This run uses the ASAP7 PDK with modified .lib files. The gates' delay, capacitance and power values were changed, so the results differ from those of the original ASAP7. The other PDK files (.lef, .gds, wire RC) are unchanged.

### config.mk
export PLATFORM = asap7
export DESIGN_NAME = cim_vector_sequencer
export DESIGN_NICKNAME = d
export VERILOG_FILES = /design/src/rtl/cim_pkg.sv /design/src/rtl/cim_vector_alu.sv /design/src/rtl/cim_vector_sequencer.sv
export SDC_FILE = /design/constraint.sdc
export NUM_CORES = 1
export LEC_CHECK = 0
export BC_NLDM_LIB_FILES = /design/modified/asap7sc7p5t_AO_RVT_FF_nldm_211120.lib /design/modified/asap7sc7p5t_INVBUF_RVT_FF_nldm_220122.lib /design/modified/asap7sc7p5t_OA_RVT_FF_nldm_211120.lib /design/modified/asap7sc7p5t_SIMPLE_RVT_FF_nldm_211120.lib /design/modified/asap7sc7p5t_SEQ_RVT_FF_nldm_220123.lib
export BUFFER_PORTS_ARGS = -buffer_cell BUFx2_ASAP7_75t_R
export CORE_UTILIZATION = 45
export CORNER = BC
export DETAILED_ROUTE_END_ITERATION = 8
export GPL_ROUTABILITY_DRIVEN = 0
export PLACE_DENSITY_LB_ADDON = 0.2
export SYNTH_ARGS = -nofsm -noshare
export SYNTH_HDL_FRONTEND = slang
export SYNTH_SLANG_ARGS = --single-unit
export TNS_END_PERCENT = 50
### constraint.sdc
# times in ps, capacitances in fF
create_clock -name clk -period 350 [get_ports clk]
set_clock_uncertainty 10 [all_clocks]
set_input_delay 35 -clock clk [delete_from_list [all_inputs] [get_ports clk]]
set_output_delay 35 -clock clk [all_outputs]
set_load 0.5 [all_outputs]
### src/rtl/cim_pkg.sv
// Shared definitions for the CIM command sequencer and its array-side datapath.
package cim_pkg;
    localparam int DATA_W = 8;

    localparam logic [2:0] OP_NOP   = 3'd0;
    localparam logic [2:0] OP_WRITE = 3'd1;
    localparam logic [2:0] OP_READ  = 3'd2;
    localparam logic [2:0] OP_VADD  = 3'd3;
    localparam logic [2:0] OP_VSUB  = 3'd4;
    localparam logic [2:0] OP_VAND  = 3'd5;
    localparam logic [2:0] OP_VOR   = 3'd6;
    localparam logic [2:0] OP_VXOR  = 3'd7;

    typedef enum logic [2:0] {
        S_IDLE,
        S_WR,
        S_RD_A,
        S_RD_B,
        S_CAP,
        S_DONE
    } state_t;
endpackage

### src/rtl/cim_vector_alu.sv
// Element-wise vector ALU: pure combinational op(a, b); non-vector opcodes yield zero.
module cim_vector_alu
    import cim_pkg::*;
(
    input  logic [2:0]        op,
    input  logic [DATA_W-1:0] a,
    input  logic [DATA_W-1:0] b,
    output logic [DATA_W-1:0] y
);

    always_comb begin
        y = '0;
        case (op)
            OP_VADD: y = a + b;
            OP_VSUB: y = a - b;
            OP_VAND: y = a & b;
            OP_VOR:  y = a | b;
            OP_VXOR: y = a ^ b;
            default: y = '0;
        endcase
    end

endmodule

### src/rtl/cim_vector_sequencer.sv
// Command sequencer: turns one accepted command into the SRAM read/write cycles it needs,
// walking VLEN elements for vector ops and reporting a single 8-bit result.
module cim_vector_sequencer
    import cim_pkg::*;
#(
    parameter int ADDR_W = 4,
    parameter int VLEN   = 4
) (
    input  logic                clk,
    input  logic                rst,
    input  logic                cmd_valid,
    output logic                cmd_ready,
    input  logic [2:0]          cmd_op,
    input  logic [ADDR_W-1:0]   cmd_a,
    input  logic [ADDR_W-1:0]   cmd_b,
    input  logic [ADDR_W-1:0]   cmd_dst,
    input  logic [DATA_W-1:0]   cmd_wdata,
    output logic [ADDR_W-1:0]   mem_addr,
    output logic                mem_we,
    output logic [DATA_W-1:0]   mem_wdata,
    input  logic [DATA_W-1:0]   mem_rdata,
    output logic                busy,
    output logic                res_valid,
    output logic [DATA_W-1:0]   res_data
);

    localparam int              CNT_W = $clog2(VLEN + 1);
    localparam logic [CNT_W-1:0] LAST = CNT_W'(VLEN - 1);

    state_t              state, nxt;
    logic [2:0]          op_q;
    logic [ADDR_W-1:0]   a_q, b_q, dst_q, off;
    logic [DATA_W-1:0]   wdata_q, a_word, alu_y;
    logic [CNT_W-1:0]    cnt;
    logic                accept, is_write, is_read, last;

    assign accept   = (state == S_IDLE) && cmd_valid;
    assign is_write = (op_q == OP_WRITE);
    assign is_read  = (op_q == OP_READ);
    assign last     = (cnt == LAST);
    // Element offset wraps with the address width, giving mod 2**ADDR_W addressing.
    assign off      = ADDR_W'(cnt);

    cim_vector_alu u_alu (
        .op (op_q),
        .a  (a_word),
        .b  (mem_rdata),
        .y  (alu_y)
    );

    always_ff @(posedge clk) begin
        if (rst) begin
            state <= S_IDLE;
        end else begin
            state <= nxt;
        end
    end

    always_comb begin
        nxt       = state;
        cmd_ready = 1'b0;
        busy      = 1'b1;
        res_valid = 1'b0;
        mem_addr  = '0;
        mem_we    = 1'b0;
        mem_wdata = '0;
        case (state)
            S_IDLE: begin
                cmd_ready = 1'b1;
                busy      = 1'b0;
                if (cmd_valid) begin
                    if (cmd_op == OP_NOP)        nxt = S_DONE;
                    else if (cmd_op == OP_WRITE) nxt = S_WR;
                    else                         nxt = S_RD_A;
                end
            end
            S_RD_A: begin
                mem_addr = is_read ? dst_q : a_q + off;
                nxt      = is_read ? S_CAP : S_RD_B;
            end
            S_RD_B: begin
                mem_addr = b_q + off;
                nxt      = S_WR;
            end
            S_WR: begin
                mem_we    = 1'b1;
                mem_addr  = dst_q + off;
                mem_wdata = is_write ? wdata_q : alu_y;
                nxt       = (is_write || last) ? S_DONE : S_RD_A;
            end
            S_CAP:   nxt = S_DONE;
            S_DONE: begin
                res_valid = 1'b1;
                nxt       = S_IDLE;
            end
            default: nxt = S_IDLE;
        endcase
    end

    always_ff @(posedge clk) begin
        if (rst) begin
            op_q     <= OP_NOP;
            a_q      <= '0;
            b_q      <= '0;
            dst_q    <= '0;
            wdata_q  <= '0;
            a_word   <= '0;
            cnt      <= '0;
            res_data <= '0;
        end else begin
            if (accept) begin
                op_q    <= cmd_op;
                a_q     <= cmd_a;
                b_q     <= cmd_b;
                dst_q   <= cmd_dst;
                wdata_q <= cmd_wdata;
                cnt     <= '0;
                if (cmd_op == OP_NOP) res_data <= '0;
            end
            case (state)
                // A word arrives the cycle after its RD_A address; B word is on the bus in WR.
                S_RD_B: a_word <= mem_rdata;
                S_CAP:  res_data <= mem_rdata;
                S_WR: begin
                    if (is_write) begin
                        res_data <= wdata_q;
                    end else begin
                        if (last) res_data <= alu_y;
                        cnt <= cnt + CNT_W'(1);
                    end
                end
                default: ;
            endcase
        end
    end

endmodule

### asap7_excerpts/config.mk
# Excerpt of asap7/config.mk
# The design's config.mk overrides what is set with ?=.
export DONT_USE_CELLS          = *x1p*_ASAP7* *xp*_ASAP7*
export DONT_USE_CELLS          += SDF* ICG*
export IO_PLACER_H             ?= M4
export IO_PLACER_V             ?= M5
export MIN_ROUTING_LAYER       ?= M2
export MIN_CLK_ROUTING_LAYER   ?= M4
export MAX_ROUTING_LAYER       ?= M7
### asap7_excerpts/tech.lef
# Excerpt of asap7/lef/asap7_tech_1x_201209.lef
LAYER M1
  TYPE ROUTING ;
  DIRECTION VERTICAL ;
  PITCH 0.036 ;
  WIDTH 0.018 ;
END M1
LAYER M2
  TYPE ROUTING ;
  DIRECTION HORIZONTAL ;
  WIDTH 0.018 ;
  PITCH 0.045 0.036 ;
END M2
LAYER M3
  TYPE ROUTING ;
  DIRECTION VERTICAL ;
  PITCH 0.036 ;
  WIDTH 0.018 ;
END M3
LAYER M4
  TYPE ROUTING ;
  DIRECTION HORIZONTAL ;
  PITCH 0.048 ;
  WIDTH 0.024 ;
END M4
LAYER M5
  TYPE ROUTING ;
  DIRECTION VERTICAL ;
  PITCH 0.048 ;
  WIDTH 0.024 ;
END M5
LAYER M6
  TYPE ROUTING ;
  DIRECTION HORIZONTAL ;
  PITCH 0.064 ;
  WIDTH 0.032 ;
END M6
LAYER M7
  TYPE ROUTING ;
  DIRECTION VERTICAL ;
  PITCH 0.064 ;
  WIDTH 0.032 ;
  TYPE ROUTING ;
  DIRECTION VERTICAL ;
END M7
# Excerpt of asap7/lef/asap7sc7p5t_28_R_1x_220121a.lef
SITE asap7sc7p5t
  CLASS CORE ;
  SIZE 0.054 BY 0.270 ;
END asap7sc7p5t
### asap7_excerpts/setRC.tcl
# Excerpt of asap7/setRC.tcl
# kohm/um and fF/um, for estimates until the routed wires are extracted.
set_layer_rc -layer M2 -resistance 4.62311E-02 -capacitance 1.84542E-01
set_layer_rc -layer M3 -resistance 3.63251E-02 -capacitance 1.53955E-01
set_layer_rc -layer M4 -resistance 2.03083E-02 -capacitance 1.89434E-01
set_layer_rc -layer M5 -resistance 1.93005E-02 -capacitance 1.71593E-01
set_layer_rc -layer M6 -resistance 1.18619E-02 -capacitance 1.76146E-01
set_layer_rc -layer M7 -resistance 1.25311E-02 -capacitance 1.47030E-01
set_wire_rc -signal -resistance 3.23151E-02 -capacitance 1.73323E-01
set_wire_rc -clock -resistance 5.13971E-02 -capacitance 1.44549E-01
### asap7_excerpts/modified/cells.lib
/* modified .lib (not the original values) */
/* An excerpt, not the whole library; the values are the modified ones that the flow read. It holds,
   for a selection of cell families, the type with the most total area after synthesis (run 1). It
   also covers part of the worst setup path after synthesis (run 1). Some of that path's arcs have
   their delay table, with only the index points near the path's slews and loads. Where several
   tables fit an arc's edges, the slowest sets its delay; tables that set no delay on this path are
   left out. The other tables are samples, cut to their first index points. Units and nominal
   conditions, the same in each file, are given once. Everything else is left out. */
/* /design/modified/asap7sc7p5t_AO_RVT_FF_nldm_211120.lib (modified) */
library (asap7sc7p5t_AO_RVT_FF_nldm_211120) {
  delay_model : table_lookup;
  capacitive_load_unit (1,ff);
  leakage_power_unit : "1pW";
  time_unit : "1ps";
  voltage_unit : "1V";
  nom_voltage : 0.77;
  lu_table_template (delay_template_7x7_x1) {
    variable_1 : input_net_transition;
    variable_2 : total_output_net_capacitance;
  }
  cell (AO21x1_ASAP7_75t_R) {
    area : 0.08748;
    leakage_power () {
      value : 81.1949;
    }
    pin (Y) {
      direction : output;
      function : "(A1 * A2) + (B)";
      timing () {
        related_pin : "A1";
        timing_sense : positive_unate;
        timing_type : combinational;
        cell_rise (delay_template_7x7_x1) {
          index_1 ("5, 10, 20");
          index_2 ("0.72, 1.44, 2.88");
          values ( \
            "8.36774, 9.91141, 12.6764", \
            "8.96356, 10.5097, 13.271", \
            "9.95003, 11.5245, 14.3152" \
          );
        }
      }
    }
    pin (A1) {
      direction : input;
      capacitance : 0.576607;
    }
    pin (A2) {
      direction : input;
      capacitance : 0.589781;
    }
    pin (B) {
      direction : input;
      capacitance : 0.590051;
    }
  }
}
/* /design/modified/asap7sc7p5t_INVBUF_RVT_FF_nldm_220122.lib (modified) */
library (asap7sc7p5t_INVBUF_RVT_FF_nldm_211120) {
  lu_table_template (delay_template_7x7_x1) {
    variable_1 : input_net_transition;
    variable_2 : total_output_net_capacitance;
  }
  power_lut_template (power_template_7x7_x1) {
    variable_1 : input_transition_time;
    variable_2 : total_output_net_capacitance;
  }
  cell (BUFx2_ASAP7_75t_R) {
    area : 0.0729;
    leakage_power () {
      value : 80.8901;
    }
    pin (Y) {
      direction : output;
      function : "A";
      timing () {
        related_pin : "A";
        timing_sense : positive_unate;
        timing_type : combinational;
        cell_rise (delay_template_7x7_x1) {
          index_1 ("10, 20");
          index_2 ("5.76, 11.52");
          values ( \
            "21.4091, 29.4004", \
            "24.1982, 32.1884" \
          );
        }
      }
      internal_power () {
        related_pin : "A";
        rise_power (power_template_7x7_x1) {
          index_1 ("5, 10, 20");
          index_2 ("1.44, 2.88");
          values ( \
            "0.159968, 0.167268", \
            "0.15518, 0.161536", \
            "0.151114, 0.155555" \
          );
        }
      }
    }
    pin (A) {
      direction : input;
      capacitance : 0.530879;
    }
  }
  cell (INVx1_ASAP7_75t_R) {
    area : 0.04374;
    leakage_power () {
      value : 32.29;
    }
    pin (Y) {
      direction : output;
      function : "!A";
      timing () {
        related_pin : "A";
        timing_sense : negative_unate;
        timing_type : combinational;
        cell_fall (delay_template_7x7_x1) {
          index_1 ("10, 20, 40");
          index_2 ("5.76, 11.52");
          values ( \
            "14.7392, 25.6297", \
            "17.4243, 28.237", \
            "22.3449, 33.5437" \
          );
        }
      }
    }
    pin (A) {
      direction : input;
      capacitance : 0.574321;
    }
  }
}
/* /design/modified/asap7sc7p5t_OA_RVT_FF_nldm_211120.lib (modified) */
library (asap7sc7p5t_OA_RVT_FF_nldm_211120) {
  lu_table_template (delay_template_7x7_x1) {
    variable_1 : input_net_transition;
    variable_2 : total_output_net_capacitance;
  }
  power_lut_template (power_template_7x7_x1) {
    variable_1 : input_transition_time;
    variable_2 : total_output_net_capacitance;
  }
  cell (OA211x2_ASAP7_75t_R) {
    area : 0.11664;
    leakage_power () {
      value : 149.423;
    }
    pin (Y) {
      direction : output;
      function : "(A1 * B * C) + (A2 * B * C)";
      timing () {
        related_pin : "B";
        timing_sense : positive_unate;
        timing_type : combinational;
        when : "(A1 * A2 * C)";
        cell_fall (delay_template_7x7_x1) {
          index_1 ("5, 10, 20, 40");
          index_2 ("1.44, 2.88");
          values ( \
            "20.9681, 23.3288", \
            "22.2667, 24.6247", \
            "24.8314, 27.1928", \
            "30.5387, 32.8736" \
          );
        }
      }
      internal_power () {
        related_pin : "C";
        when : "(!A1 * A2 * B)";
        rise_power (power_template_7x7_x1) {
          index_1 ("5, 10, 20");
          index_2 ("1.44, 2.88");
          values ( \
            "0.217684, 0.223375", \
            "0.215665, 0.221163", \
            "0.21316, 0.217805" \
          );
        }
      }
    }
    pin (A1) {
      direction : input;
      capacitance : 0.443756;
    }
    pin (A2) {
      direction : input;
      capacitance : 0.467744;
    }
    pin (B) {
      direction : input;
      capacitance : 0.358354;
    }
    pin (C) {
      direction : input;
      capacitance : 0.366754;
    }
  }
}
/* /design/modified/asap7sc7p5t_SIMPLE_RVT_FF_nldm_211120.lib (modified) */
library (asap7sc7p5t_SIMPLE_RVT_FF_nldm_250407) {
  lu_table_template (delay_template_7x7) {
    variable_1 : input_net_transition;
    variable_2 : total_output_net_capacitance;
  }
  cell (AND2x2_ASAP7_75t_R) {
    area : 0.08748;
    cell_leakage_power : 74.9394;
    leakage_power () {
      value : 74.9394;
    }
    pin (Y) {
      direction : output;
      function : "(A * B)";
      timing () {
        related_pin : "B";
        timing_sense : positive_unate;
        timing_type : combinational;
        cell_fall (delay_template_7x7) {
          index_1 ("10, 20, 40, 80");
          index_2 ("1.44, 2.88");
          values ( \
            "10.5886, 12.1141", \
            "12.7633, 14.2784", \
            "16.0341, 17.645", \
            "20.6584, 22.3944" \
          );
        }
      }
    }
    pin (A) {
      direction : input;
      capacitance : 0.661667;
    }
    pin (B) {
      direction : input;
      capacitance : 0.675103;
    }
  }
  cell (FAx1_ASAP7_75t_R) {
    area : 0.20412;
    cell_leakage_power : 123.615;
    leakage_power () {
      value : 123.615;
    }
    pin (CON) {
      direction : output;
      function : "(!A * !B) + (!A * !CI) + (!B * !CI)";
      timing () {
        related_pin : "B";
        timing_sense : negative_unate;
        timing_type : combinational;
        when : "(A * !CI)";
        cell_fall (delay_template_7x7) {
          index_1 ("5, 10");
          index_2 ("2.88, 5.76, 11.52");
          values ( \
            "13.9187, 21.558, 36.7381", \
            "14.8768, 22.5383, 37.7397" \
          );
        }
      }
    }
    pin (SN) {
      direction : output;
      function : "(A * B * !CI) + (A * !B * CI) + (!A * B * CI) + (!A * !B * !CI)";
    }
    pin (A) {
      direction : input;
      capacitance : 2.06371;
    }
    pin (B) {
      direction : input;
      capacitance : 2.2644;
    }
    pin (CI) {
      direction : input;
      capacitance : 1.6678;
    }
  }
  cell (NAND2x1_ASAP7_75t_R) {
    area : 0.08748;
    cell_leakage_power : 73.0228;
    leakage_power () {
      value : 73.0228;
    }
    pin (Y) {
      direction : output;
      function : "(!A) + (!B)";
    }
    pin (A) {
      direction : input;
      capacitance : 0.927923;
    }
    pin (B) {
      direction : input;
      capacitance : 0.929273;
    }
  }
  cell (NAND3x1_ASAP7_75t_R) {
    area : 0.16038;
    pin (Y) {
      direction : output;
      function : "(!A) + (!B) + (!C)";
      timing () {
        related_pin : "B";
        timing_sense : negative_unate;
        timing_type : combinational;
        cell_fall (delay_template_7x7) {
          index_1 ("20, 40");
          index_2 ("0.72, 1.44, 2.88");
          values ( \
            "9.26932, 11.2912, 14.8905", \
            "10.796, 13.3825, 17.7746" \
          );
        }
      }
    }
    pin (A) {
      direction : input;
      capacitance : 1.22178;
    }
    pin (B) {
      direction : input;
      capacitance : 1.18849;
    }
    pin (C) {
      direction : input;
      capacitance : 1.14673;
    }
  }
  cell (NOR2x1_ASAP7_75t_R) {
    area : 0.08748;
    cell_leakage_power : 54.5888;
    leakage_power () {
      value : 54.5888;
    }
    pin (Y) {
      direction : output;
      function : "(!A * !B)";
      timing () {
        related_pin : "A";
        timing_sense : negative_unate;
        timing_type : combinational;
        cell_rise (delay_template_7x7) {
          index_1 ("5, 10");
          index_2 ("0.72, 1.44");
          values ( \
            "7.2763, 9.30214", \
            "8.58328, 10.6738" \
          );
        }
      }
    }
    pin (A) {
      direction : input;
      capacitance : 0.860658;
    }
    pin (B) {
      direction : input;
      capacitance : 0.87231;
    }
  }
  cell (OR3x1_ASAP7_75t_R) {
    area : 0.08748;
    cell_leakage_power : 88.8242;
    leakage_power () {
      value : 88.8242;
    }
    pin (Y) {
      direction : output;
      function : "(A) + (B) + (C)";
      timing () {
        related_pin : "B";
        timing_sense : positive_unate;
        timing_type : combinational;
        cell_fall (delay_template_7x7) {
          index_1 ("20, 40");
          index_2 ("1.44, 2.88");
          values ( \
            "28.2845, 33.1008", \
            "32.3488, 37.3229" \
          );
        }
      }
    }
    pin (A) {
      direction : input;
      capacitance : 0.699454;
    }
    pin (B) {
      direction : input;
      capacitance : 0.65611;
    }
    pin (C) {
      direction : input;
      capacitance : 0.691507;
    }
  }
  cell (XNOR2x2_ASAP7_75t_R) {
    area : 0.16038;
    cell_leakage_power : 188.325;
    leakage_power () {
      value : 188.325;
    }
    pin (Y) {
      direction : output;
      function : "(A * B) + (!A * !B)";
      timing () {
        related_pin : "B";
        timing_sense : non_unate;
        timing_type : combinational;
        cell_rise (delay_template_7x7) {
          index_1 ("5, 10, 20");
          index_2 ("1.44, 2.88");
          values ( \
            "13.7907, 15.3364", \
            "14.7886, 16.3296", \
            "16.58, 18.12" \
          );
        }
      }
    }
    pin (A) {
      direction : input;
      capacitance : 1.03895;
    }
    pin (B) {
      direction : input;
      capacitance : 0.973766;
    }
  }
}
/* /design/modified/asap7sc7p5t_SEQ_RVT_FF_nldm_220123.lib (modified) */
library (asap7sc7p5t_SEQ_RVT_FF_nldm_220123) {
  lu_table_template (delay_template_7x7) {
    variable_1 : input_net_transition;
    variable_2 : total_output_net_capacitance;
  }
  power_lut_template (passive_power_template_7x1) {
    variable_1 : input_transition_time;
  }
  cell (DFFHQNx1_ASAP7_75t_R) {
    area : 0.2916;
    leakage_power () {
      value : 161.247;
    }
    pin (QN) {
      direction : output;
      function : "IQN";
      timing () {
        related_pin : "CLK";
        timing_sense : non_unate;
        timing_type : rising_edge;
        cell_rise (delay_template_7x7) {
          index_1 ("5, 10");
          index_2 ("0.72, 1.44, 2.88");
          values ( \
            "26.6664, 29.2981, 33.601", \
            "27.909, 30.5092, 34.817" \
          );
        }
      }
    }
    pin (CLK) {
      direction : input;
      capacitance : 0.454149;
      internal_power () {
        when : "(!D * !QN)";
        fall_power (passive_power_template_7x1) {
          index_1 ("5, 10, 20");
          values ( \
            "0.649645, 0.644401, 0.639734" \
          );
        }
      }
    }
    pin (D) {
      direction : input;
      capacitance : 0.540574;
    }
    ff (IQN,IQNN) {
      clocked_on : "CLK";
      next_state : "!D";
    }
  }
}
(results with the modified .lib)
Use of the excerpt's cells after synthesis (run 1)
{"lib_cell": "DFFHQNx1", "n": 45, "area_um2": 13.122}
{"lib_cell": "OA211x2", "n": 46, "area_um2": 5.365}
{"lib_cell": "BUFx2", "n": 57, "area_um2": 4.155}
{"lib_cell": "AO21x1", "n": 36, "area_um2": 3.149}
{"lib_cell": "NAND2x1", "n": 36, "area_um2": 3.149}
{"lib_cell": "NOR2x1", "n": 24, "area_um2": 2.100}
{"lib_cell": "INVx1", "n": 46, "area_um2": 2.012}
{"lib_cell": "OR3x1", "n": 23, "area_um2": 2.012}
{"lib_cell": "XNOR2x2", "n": 12, "area_um2": 1.925}
{"lib_cell": "AND2x2", "n": 20, "area_um2": 1.750}
{"lib_cell": "FAx1", "n": 6, "area_um2": 1.225}
{"lib_cell": "NAND3x1", "n": 1, "area_um2": 0.160}
{"lib_cell": "other types (26)", "n": 100, "area_um2": 12.466}
{"lib_cell": "all cells", "n": 452, "area_um2": 52.590}

Slew, load and delay along the worst setup path after synthesis (run 1)
OpenSTA, ideal clock, no wires.
{"block": "synth_launch", "kind": "register -> output", "launch_clock_arrival_ps": 0.0}
{"lib_cell": "DFFHQNx1", "arc": "CLK -> QN", "edge_in_out": "rise -> rise", "input_slew_ps": 0.0, "fanout": 1, "load_cap_fF": 0.64, "arc_delay_ps": 25.1, "t_out_ps": 25.1}
{"lib_cell": "BUFx3", "arc": "A -> Y", "edge_in_out": "rise -> rise", "input_slew_ps": 9.5, "fanout": 10, "load_cap_fF": 6.24, "arc_delay_ps": 18.5, "t_out_ps": 43.6}
{"lib_cell": "INVx1", "arc": "A -> Y", "edge_in_out": "rise -> fall", "input_slew_ps": 16.1, "fanout": 10, "load_cap_fF": 5.79, "arc_delay_ps": 16.4, "t_out_ps": 60.0}
{"lib_cell": "OR3x1", "arc": "B -> Y", "edge_in_out": "fall -> fall", "input_slew_ps": 25.1, "fanout": 4, "load_cap_fF": 2.71, "arc_delay_ps": 33.6, "t_out_ps": 93.7}
{"lib_cell": "AND2x2", "arc": "B -> Y", "edge_in_out": "fall -> fall", "input_slew_ps": 20.7, "fanout": 1, "load_cap_fF": 0.88, "arc_delay_ps": 12.3, "t_out_ps": 106.0}
{"lib_cell": "XNOR2x2", "arc": "B -> Y", "edge_in_out": "fall -> rise", "input_slew_ps": 4.2, "fanout": 1, "load_cap_fF": 2.26, "arc_delay_ps": 14.5, "t_out_ps": 120.5}
{"lib_cell": "FAx1", "arc": "B -> CON", "edge_in_out": "rise -> fall", "input_slew_ps": 7.7, "fanout": 2, "load_cap_fF": 2.93, "arc_delay_ps": 14.6, "t_out_ps": 135.0}
{"lib_cell": "FAx1", "arc": "CI -> CON", "edge_in_out": "fall -> rise", "input_slew_ps": 25.4, "fanout": 1, "load_cap_fF": 0.53, "arc_delay_ps": 12.1, "t_out_ps": 147.1}
{"lib_cell": "BUFx2", "arc": "A -> Y", "edge_in_out": "rise -> rise", "input_slew_ps": 17.8, "fanout": 6, "load_cap_fF": 6.34, "arc_delay_ps": 24.4, "t_out_ps": 171.5}
{"lib_cell": "NAND3x1", "arc": "B -> Y", "edge_in_out": "rise -> fall", "input_slew_ps": 22.5, "fanout": 1, "load_cap_fF": 0.35, "arc_delay_ps": 8.4, "t_out_ps": 179.9}
{"lib_cell": "OA211x2", "arc": "B -> Y", "edge_in_out": "fall -> fall", "input_slew_ps": 11.4, "fanout": 1, "load_cap_fF": 0.51, "arc_delay_ps": 21.1, "t_out_ps": 201.0}
{"lib_cell": "OA21x2", "arc": "A1 -> Y", "edge_in_out": "fall -> fall", "input_slew_ps": 7.3, "fanout": 2, "load_cap_fF": 1.63, "arc_delay_ps": 14.6, "t_out_ps": 215.6}
{"lib_cell": "OA21x2", "arc": "A2 -> Y", "edge_in_out": "fall -> fall", "input_slew_ps": 7.0, "fanout": 2, "load_cap_fF": 1.62, "arc_delay_ps": 14.6, "t_out_ps": 230.2}
{"lib_cell": "OR4x1", "arc": "D -> Y", "edge_in_out": "fall -> fall", "input_slew_ps": 7.1, "fanout": 1, "load_cap_fF": 0.68, "arc_delay_ps": 29.0, "t_out_ps": 259.1}
{"lib_cell": "AND2x2", "arc": "B -> Y", "edge_in_out": "fall -> fall", "input_slew_ps": 10.9, "fanout": 1, "load_cap_fF": 0.50, "arc_delay_ps": 9.8, "t_out_ps": 268.9}
{"block": "synth_capture", "arrival_time_ps": 268.9, "required_time_ps": 305.0, "slack_ps": 36.1}

(results with the modified .lib)
==> metrics.txt, run 1 <==
status=finished, final reports clean; Final Routed Wirelength=1.24 mm; GR Util All Layers=9.19%; CTS tree=built; DR WL M4=110 microns; Synthesis Warnings=1; fill count=630; worst-path fanout max=15; cell count after synthesis=452; M3 wire length=596 microns; leak pwr=0.0405 uW; Die X-Extent=12.8 microns; Rows=39; vias in the first global route=3799; WP data arrival=297 ps; Slew Limit Fails=0; Antenna Cells=0; Hold Vio Cnt, Final=0; largest net degree at the start of global routing=39; clock latency on the worst-skew pair=45 ps; Startpoint Class=register; Max Fclk=2920 MHz; Crit Path Class=register to output port; dpl cell area=55.2 sq um; IO buf count=57; syn avg cell area=0.116 sq um; via count=4231; total die area=164 sq um; Ports=58; Initial Util=46.5%; CTS root buf=BUFx4; P&R area growth vs syn=11.6%; Netlist cell types=38; HPWL after DPL=939 microns; Post-Syn Nets=492; share of cells above drive strength 1=42.5%; final period utilization=97.8%; via/cell ratio=7.36; sequential-to-total area share from yosys stat=25.0%; sum of negative setup slack=0 ps; critical path endpoint category=output port; DRT M2 WL=499 microns; Main synth FF type=DFFHQNx1; CTS sink count=45; Max VDD drop=3.58 mV; fin nets=536; worst hold slack=2.63 ps; Final Instance Area=58.7 sq um; Clock Pin Slew Worst Setup and Hold Paths=22 ps; FFs w/ async S/R, synth=0%; slew margin rel.=37.8%; Tmin final=342 ps; # setup viols final=0; grt ovf=0; Routed WL per cell=2.16 microns; core area=113 sq um; Final ANT Viol Nets=0; worst slew pin tran=199 ps; hold crit path type=input pin to register; post-synthesis cell area=52.6 sq um; 1st-pass router iterations=4; die extent in y=12.8 microns; first-pass GRT wire length=1.93 mm; H-tree levels=2; Pwr Density=12400 nW/um^2; number of DRC markers in iteration 0=79; Data required, critical path=305 ps; Clock Path Buffers=2; post-route DRC violation count=0; number of buffers created by CTS=5; max cap viols=0; Seq cells post-synth=45
-- registers in the layout, indices dropped and copies added (netlist names) --
| name | flops |
|---|---|
| state | 3 |
| b_q | 4 |
| a_q | 4 |
| a_word | 8 |
| op_q | 3 |
| res_data | 8 |
| dst_q | 4 |
| cnt | 3 |
| wdata_q | 8 |
-- cell type report --
cell class	count	area (sq um)	share of cell area (%)
well taps	78	2.27	3.88
multi-input cells	301	32.9	56.1
repair buffers	97	7.30	12.4
clock buffers	5	0.510	0.870
flip-flops and latches	45	13.1	22.4
inverters	46	2.03	3.45
clock inverters	3	0.525	0.894
-- critical path, cell delays in order (launching register included) --
cell	delay, ps
DFFHQNx1	31
BUFx3	24
INVx2	17
OR3x1	23
NAND2x1	31
AND2x2	19
AND3x1	9
OR4x1	29
OR4x1	34
OA21x2	16
BUFx2	13
-- final timing paths --
kind	to	start	cells after the start	slack [ps]
worst max-delay path	mem_wdata[6]	op_q[2]$_SDFFE_PP0P_	10	8
worst min-delay path	a_word[1]$_SDFFE_PP0P_	mem_rdata[1]	2	3
worst max register to register	res_data[3]$_SDFF_PP0_	op_q[2]$_SDFFE_PP0P_	13	82
worst min register to register	res_data[2]$_SDFF_PP0_	res_data[2]$_SDFF_PP0_	2	26
-- layer usage --
layer	global-route usage [%]	share of wire (%)	vias to the layer above
M6	0	0	0
M4	2.02	8.9	42
M2	22.4	40	2288
M5	2.16	2.9	0
M7	0	0	-
M3	18.1	48	265
M1	-	-	1636
-- logic make-up after synthesis --
kind of cell               Yosys count  share of synthesized area (%)
adders and majority gates            8                           2.83
AOI/OAI and AO/OA                  136                           29.7
DFF                                 45                           25.0
and+or+nand+nor                    138                           24.3
buffers and inverters              106                           12.4
xor gates and xnor gates            19                           5.85
-- report_power, final --
group	internal [uW]	leakage [uW]	switching (uW)
clock network	31.5	0.000598	69.4
registers	219	0.00783	31.5
logic	176	0.0321	201
total	426	0.0405	302
-- cell usage after synthesis (all sizes together), types with 10 or more instances --
cell type / instances / area share, %
AND2: 20 / 3.3
AND3: 13 / 2.2
AO21: 36 / 6.0
BUF: 60 / 8.6
DFFHQN: 45 / 25
INV: 46 / 3.8
NAND2: 36 / 6.0
NOR2: 24 / 4.0
OA21: 10 / 1.9
OA211: 46 / 10
OR3: 23 / 3.8
XNOR2: 14 / 4.3
-- cell usage in the layout (no fill, tap or decap), types with 7 or more instances in the layout --
| master | synthesis | final |
|---|---|---|
| OA21x2 | 10 | 10 |
| NAND2x1 | 36 | 36 |
| AO221x1 | 9 | 9 |
| AOI21x1 | 7 | 7 |
| OAI21x1 | 8 | 8 |
| BUFx3 | 1 | 16 |
| OA211x2 | 46 | 46 |
| OR3x1 | 23 | 23 |
| AND2x2 | 20 | 20 |
| BUFx2 | 57 | 81 |
| AO21x1 | 36 | 36 |
| DFFHQNx1 | 45 | 45 |
| XNOR2x2 | 12 | 12 |
| NOR2x1 | 24 | 24 |
| INVx1 | 46 | 45 |
| AND3x1 | 13 | 13 |
-- per-stage QoR --
step	std cells	setup WS (ps)	total power (uW)	utilization (%)
after floorplan	452	36.1	578	-
after global placement	535	45.0	619	48.8
after detailed placement	535	40.3	621	48.8
after CTS	570	2.36	724	51.5
after global routing	575	-0.747	755	51.9
final	575	7.57	728	51.9
-- repair_timing --
| action | in CTS | in global routing |
|---|---|---|
| hold endpoints to repair | 29 | 1 |
| gates resized for setup | 1 | 1 |
| cloned | 0 | 0 |
| endpoints found under the setup margin | 2 | 1 |
| setup buffers | 3 | 4 |
| pin swaps | 2 | 7 |
| hold buffers | 24 | 1 |
(Power assumes the default switching activity.)
==> run 2: changes to the inputs <==
==> constraint.sdc (replaced) <==
# times in ps, capacitances in fF
create_clock -name clk -period 350 [get_ports clk]
set_clock_uncertainty 10 [all_clocks]
set_input_delay 52.5 -clock clk [delete_from_list [all_inputs] [get_ports clk]]
set_output_delay 52.5 -clock clk [all_outputs]
set_load 0.5 [all_outputs]
(results with the modified .lib)
==> run 2 against run 1 <==
The flow now finishes with violations (negative setup slack). Via count shrank 1.6%. Maximum frequency fell by 4.2%. Design area fell by 2.5%. Combinational power shrank 1%.
==> metrics.txt, run 2 (synthesis results as in run 1) <==
number of buffers created by CTS=5 (unchanged); post-route setup slack=-7.50 ps (-15.1 ps); Max Fclk=2800 MHz (-4.2%); DRT M2 WL=483 microns (-3.2%); Rows=39 (unchanged); Final ANT Viol Nets=0 (unchanged); final period utilization=102% (+4.3 points); WP data arrival=295 ps (-2 ps); Final Instance Area=57.2 sq um (-2.5%); Routed WL per cell=2.28 microns (+5.8%); Ports=58 (unchanged); post-route DRC violation count=0 (unchanged); DR WL M4=147 microns (+34%); # setup viols final=2 (+2); status=complete, but fails checks; busiest layer in global routing=M2; Data required, critical path=288 ps (-18 ps); Crit Path Class=register to output port; failing checks=negative setup slack; CTS root buf=BUFx4; Final Routed Wirelength=1.26 mm (+1.5%); hold depth=2 (unchanged); CTS sink count=45 (unchanged); clock latency on the worst-skew pair=46 ps (about the same); routing usage on M3=18.6% (+0.48 points); most common cell after layout, fill and taps aside=BUFx2; via count=4163 (-1.6%); Initial Util=46.5% (unchanged); leak pwr=0.0398 uW (-1.8%); Post-CTS Hold Fix Bufs=0 (-100%); fill count=627 (-0.48%); dpl cell area=55.4 sq um (+0.32%); core area=113 sq um (unchanged); die extent in y=12.8 microns (unchanged); M3 wire length=600 microns (+0.67%); Max VDD drop=4.46 mV (+24%); routing usage on M2=21.2% (-1.2 points); via/cell ratio=7.54 (+2.5%); HPWL after DPL=949 microns (+1.1%); number of DRC markers in iteration 0=119 (+51%); Slew Limit Fails=0 (unchanged); 1st-pass router iterations=4 (unchanged); GR Util All Layers=9.29% (+0.10 points); fin nets=513 (-4.3%); reg2reg path depth=13 (unchanged); hold crit path type=input pin to register; worst-path fanout max=6 (-9); Clock Path Buffers=2 (unchanged); Die X-Extent=12.8 microns (unchanged); GR Util M4=3.30% (+1.3 points); IO buf count=57 (unchanged); RSZ-0062 raised after global routing=yes; share of cells above drive strength 1=39.7% (-2.8 points); worst slew pin tran=125 ps (-73.8 ps); Antenna Cells=0 (unchanged); Startpoint Class=register; slew margin rel.=60.9% (+23 points); CTS tree=built; Hold Vio Cnt, Final=0 (unchanged); dpl ws=13.6 ps (-26.6 ps); first-pass GRT wire length=1.91 mm (-0.67%); critical path endpoint category=output port; Pwr Density=12700 nW/um^2 (+2.8%); largest net degree at the start of global routing=38 (-2.6%); grt ovf=0 (unchanged); share of the core filled with cells=50.5% (-1.3 points); max cap viols=0 (unchanged); Tmin final=357 ps (+15.1 ps); commonest cells after routing, fill and taps aside=56 x BUFx2, 46 x INVx1, 46 x OA211x2; P&R area growth vs syn=8.76%; vias in the first global route=3804 (+0.13%); Regs by FF count=a_word (8), res_data (8), wdata_q (8); total die area=164 sq um (unchanged); H-tree levels=2 (unchanged); Clock Pin Slew Worst Setup and Hold Paths=22 ps (about the same)
-- run 2: final timing paths --
kind,from,end,slack [ps]
max,op_q[0]$_SDFFE_PP0P_,mem_wdata[7],-7
min,rst,res_data[2]$_SDFF_PP0_,9
max reg2reg,op_q[0]$_SDFFE_PP0P_,res_data[3]$_SDFF_PP0_,96
min reg2reg,res_data[2]$_SDFF_PP0_,res_data[2]$_SDFF_PP0_,27
-- run 2: worst max-delay path, cell delays in order (launching register included) --
cell,delay (ps)
DFFHQNx1,32
INVx1,7
OR3x1,27
AND2x2,12
XNOR2x2,14
FAx1,12
FAx1,30
BUFx3,21
MAJx2,12
AOI211x1,13
OA21x2,18
OR4x1,27
AND2x2,10
BUFx3,12
-- run 2: timing repair --
action	CTS	global route
gates resized for setup	2	2
setup buffers	7	0
pin swaps	7	3
setup endpoints to repair	2	2
-- run 2: stage by stage --
| stage | hold WS [ps] | power [uW] | TNS, ps | instances |
|---|---|---|---|---|
| 2_1_floorplan | 24.2 | 578 | 0 | 452 |
| 3_3_place_gp | 26.8 | 618 | 0 | 537 |
| 3_5_place_dp | 27.3 | 620 | 0 | 537 |
| 4_1_cts | 8.81 | 727 | -18.7 | 552 |
| 5_1_grt | 8.85 | 753 | -27.6 | 552 |
| 6_report | 8.92 | 729 | -11.7 | 552 |
-- run 2: final cells by class --
type / count / area [sq um] / share of cell area (%)
Clock inverter: 2 / 0.408 / 0.714
Inverter: 46 / 2.01 / 3.52
Timing Repair Buffer: 74 / 5.72 / 9.99
Tap cell: 78 / 2.27 / 3.98
Sequential cell: 45 / 13.1 / 22.9
Clock buffer: 6 / 0.685 / 1.20
Multi-Input combinational cell: 301 / 33.0 / 57.7
-- run 2: routing by layer --
layer / vias to the layer above / share of wire [%]
M7: - / 0
M1: 1592 / -
M2: 2232 / 38
M4: 41 / 12
M5: 0 / 2.5
M3: 298 / 48
M6: 0 / 0
-- run 2: report_power, final --
| group | switching (uW) | internal, uW |
|---|---|---|
| sequential | 31.1 | 219 |
| clock | 69.9 | 37.9 |
| combinational | 201 | 170 |
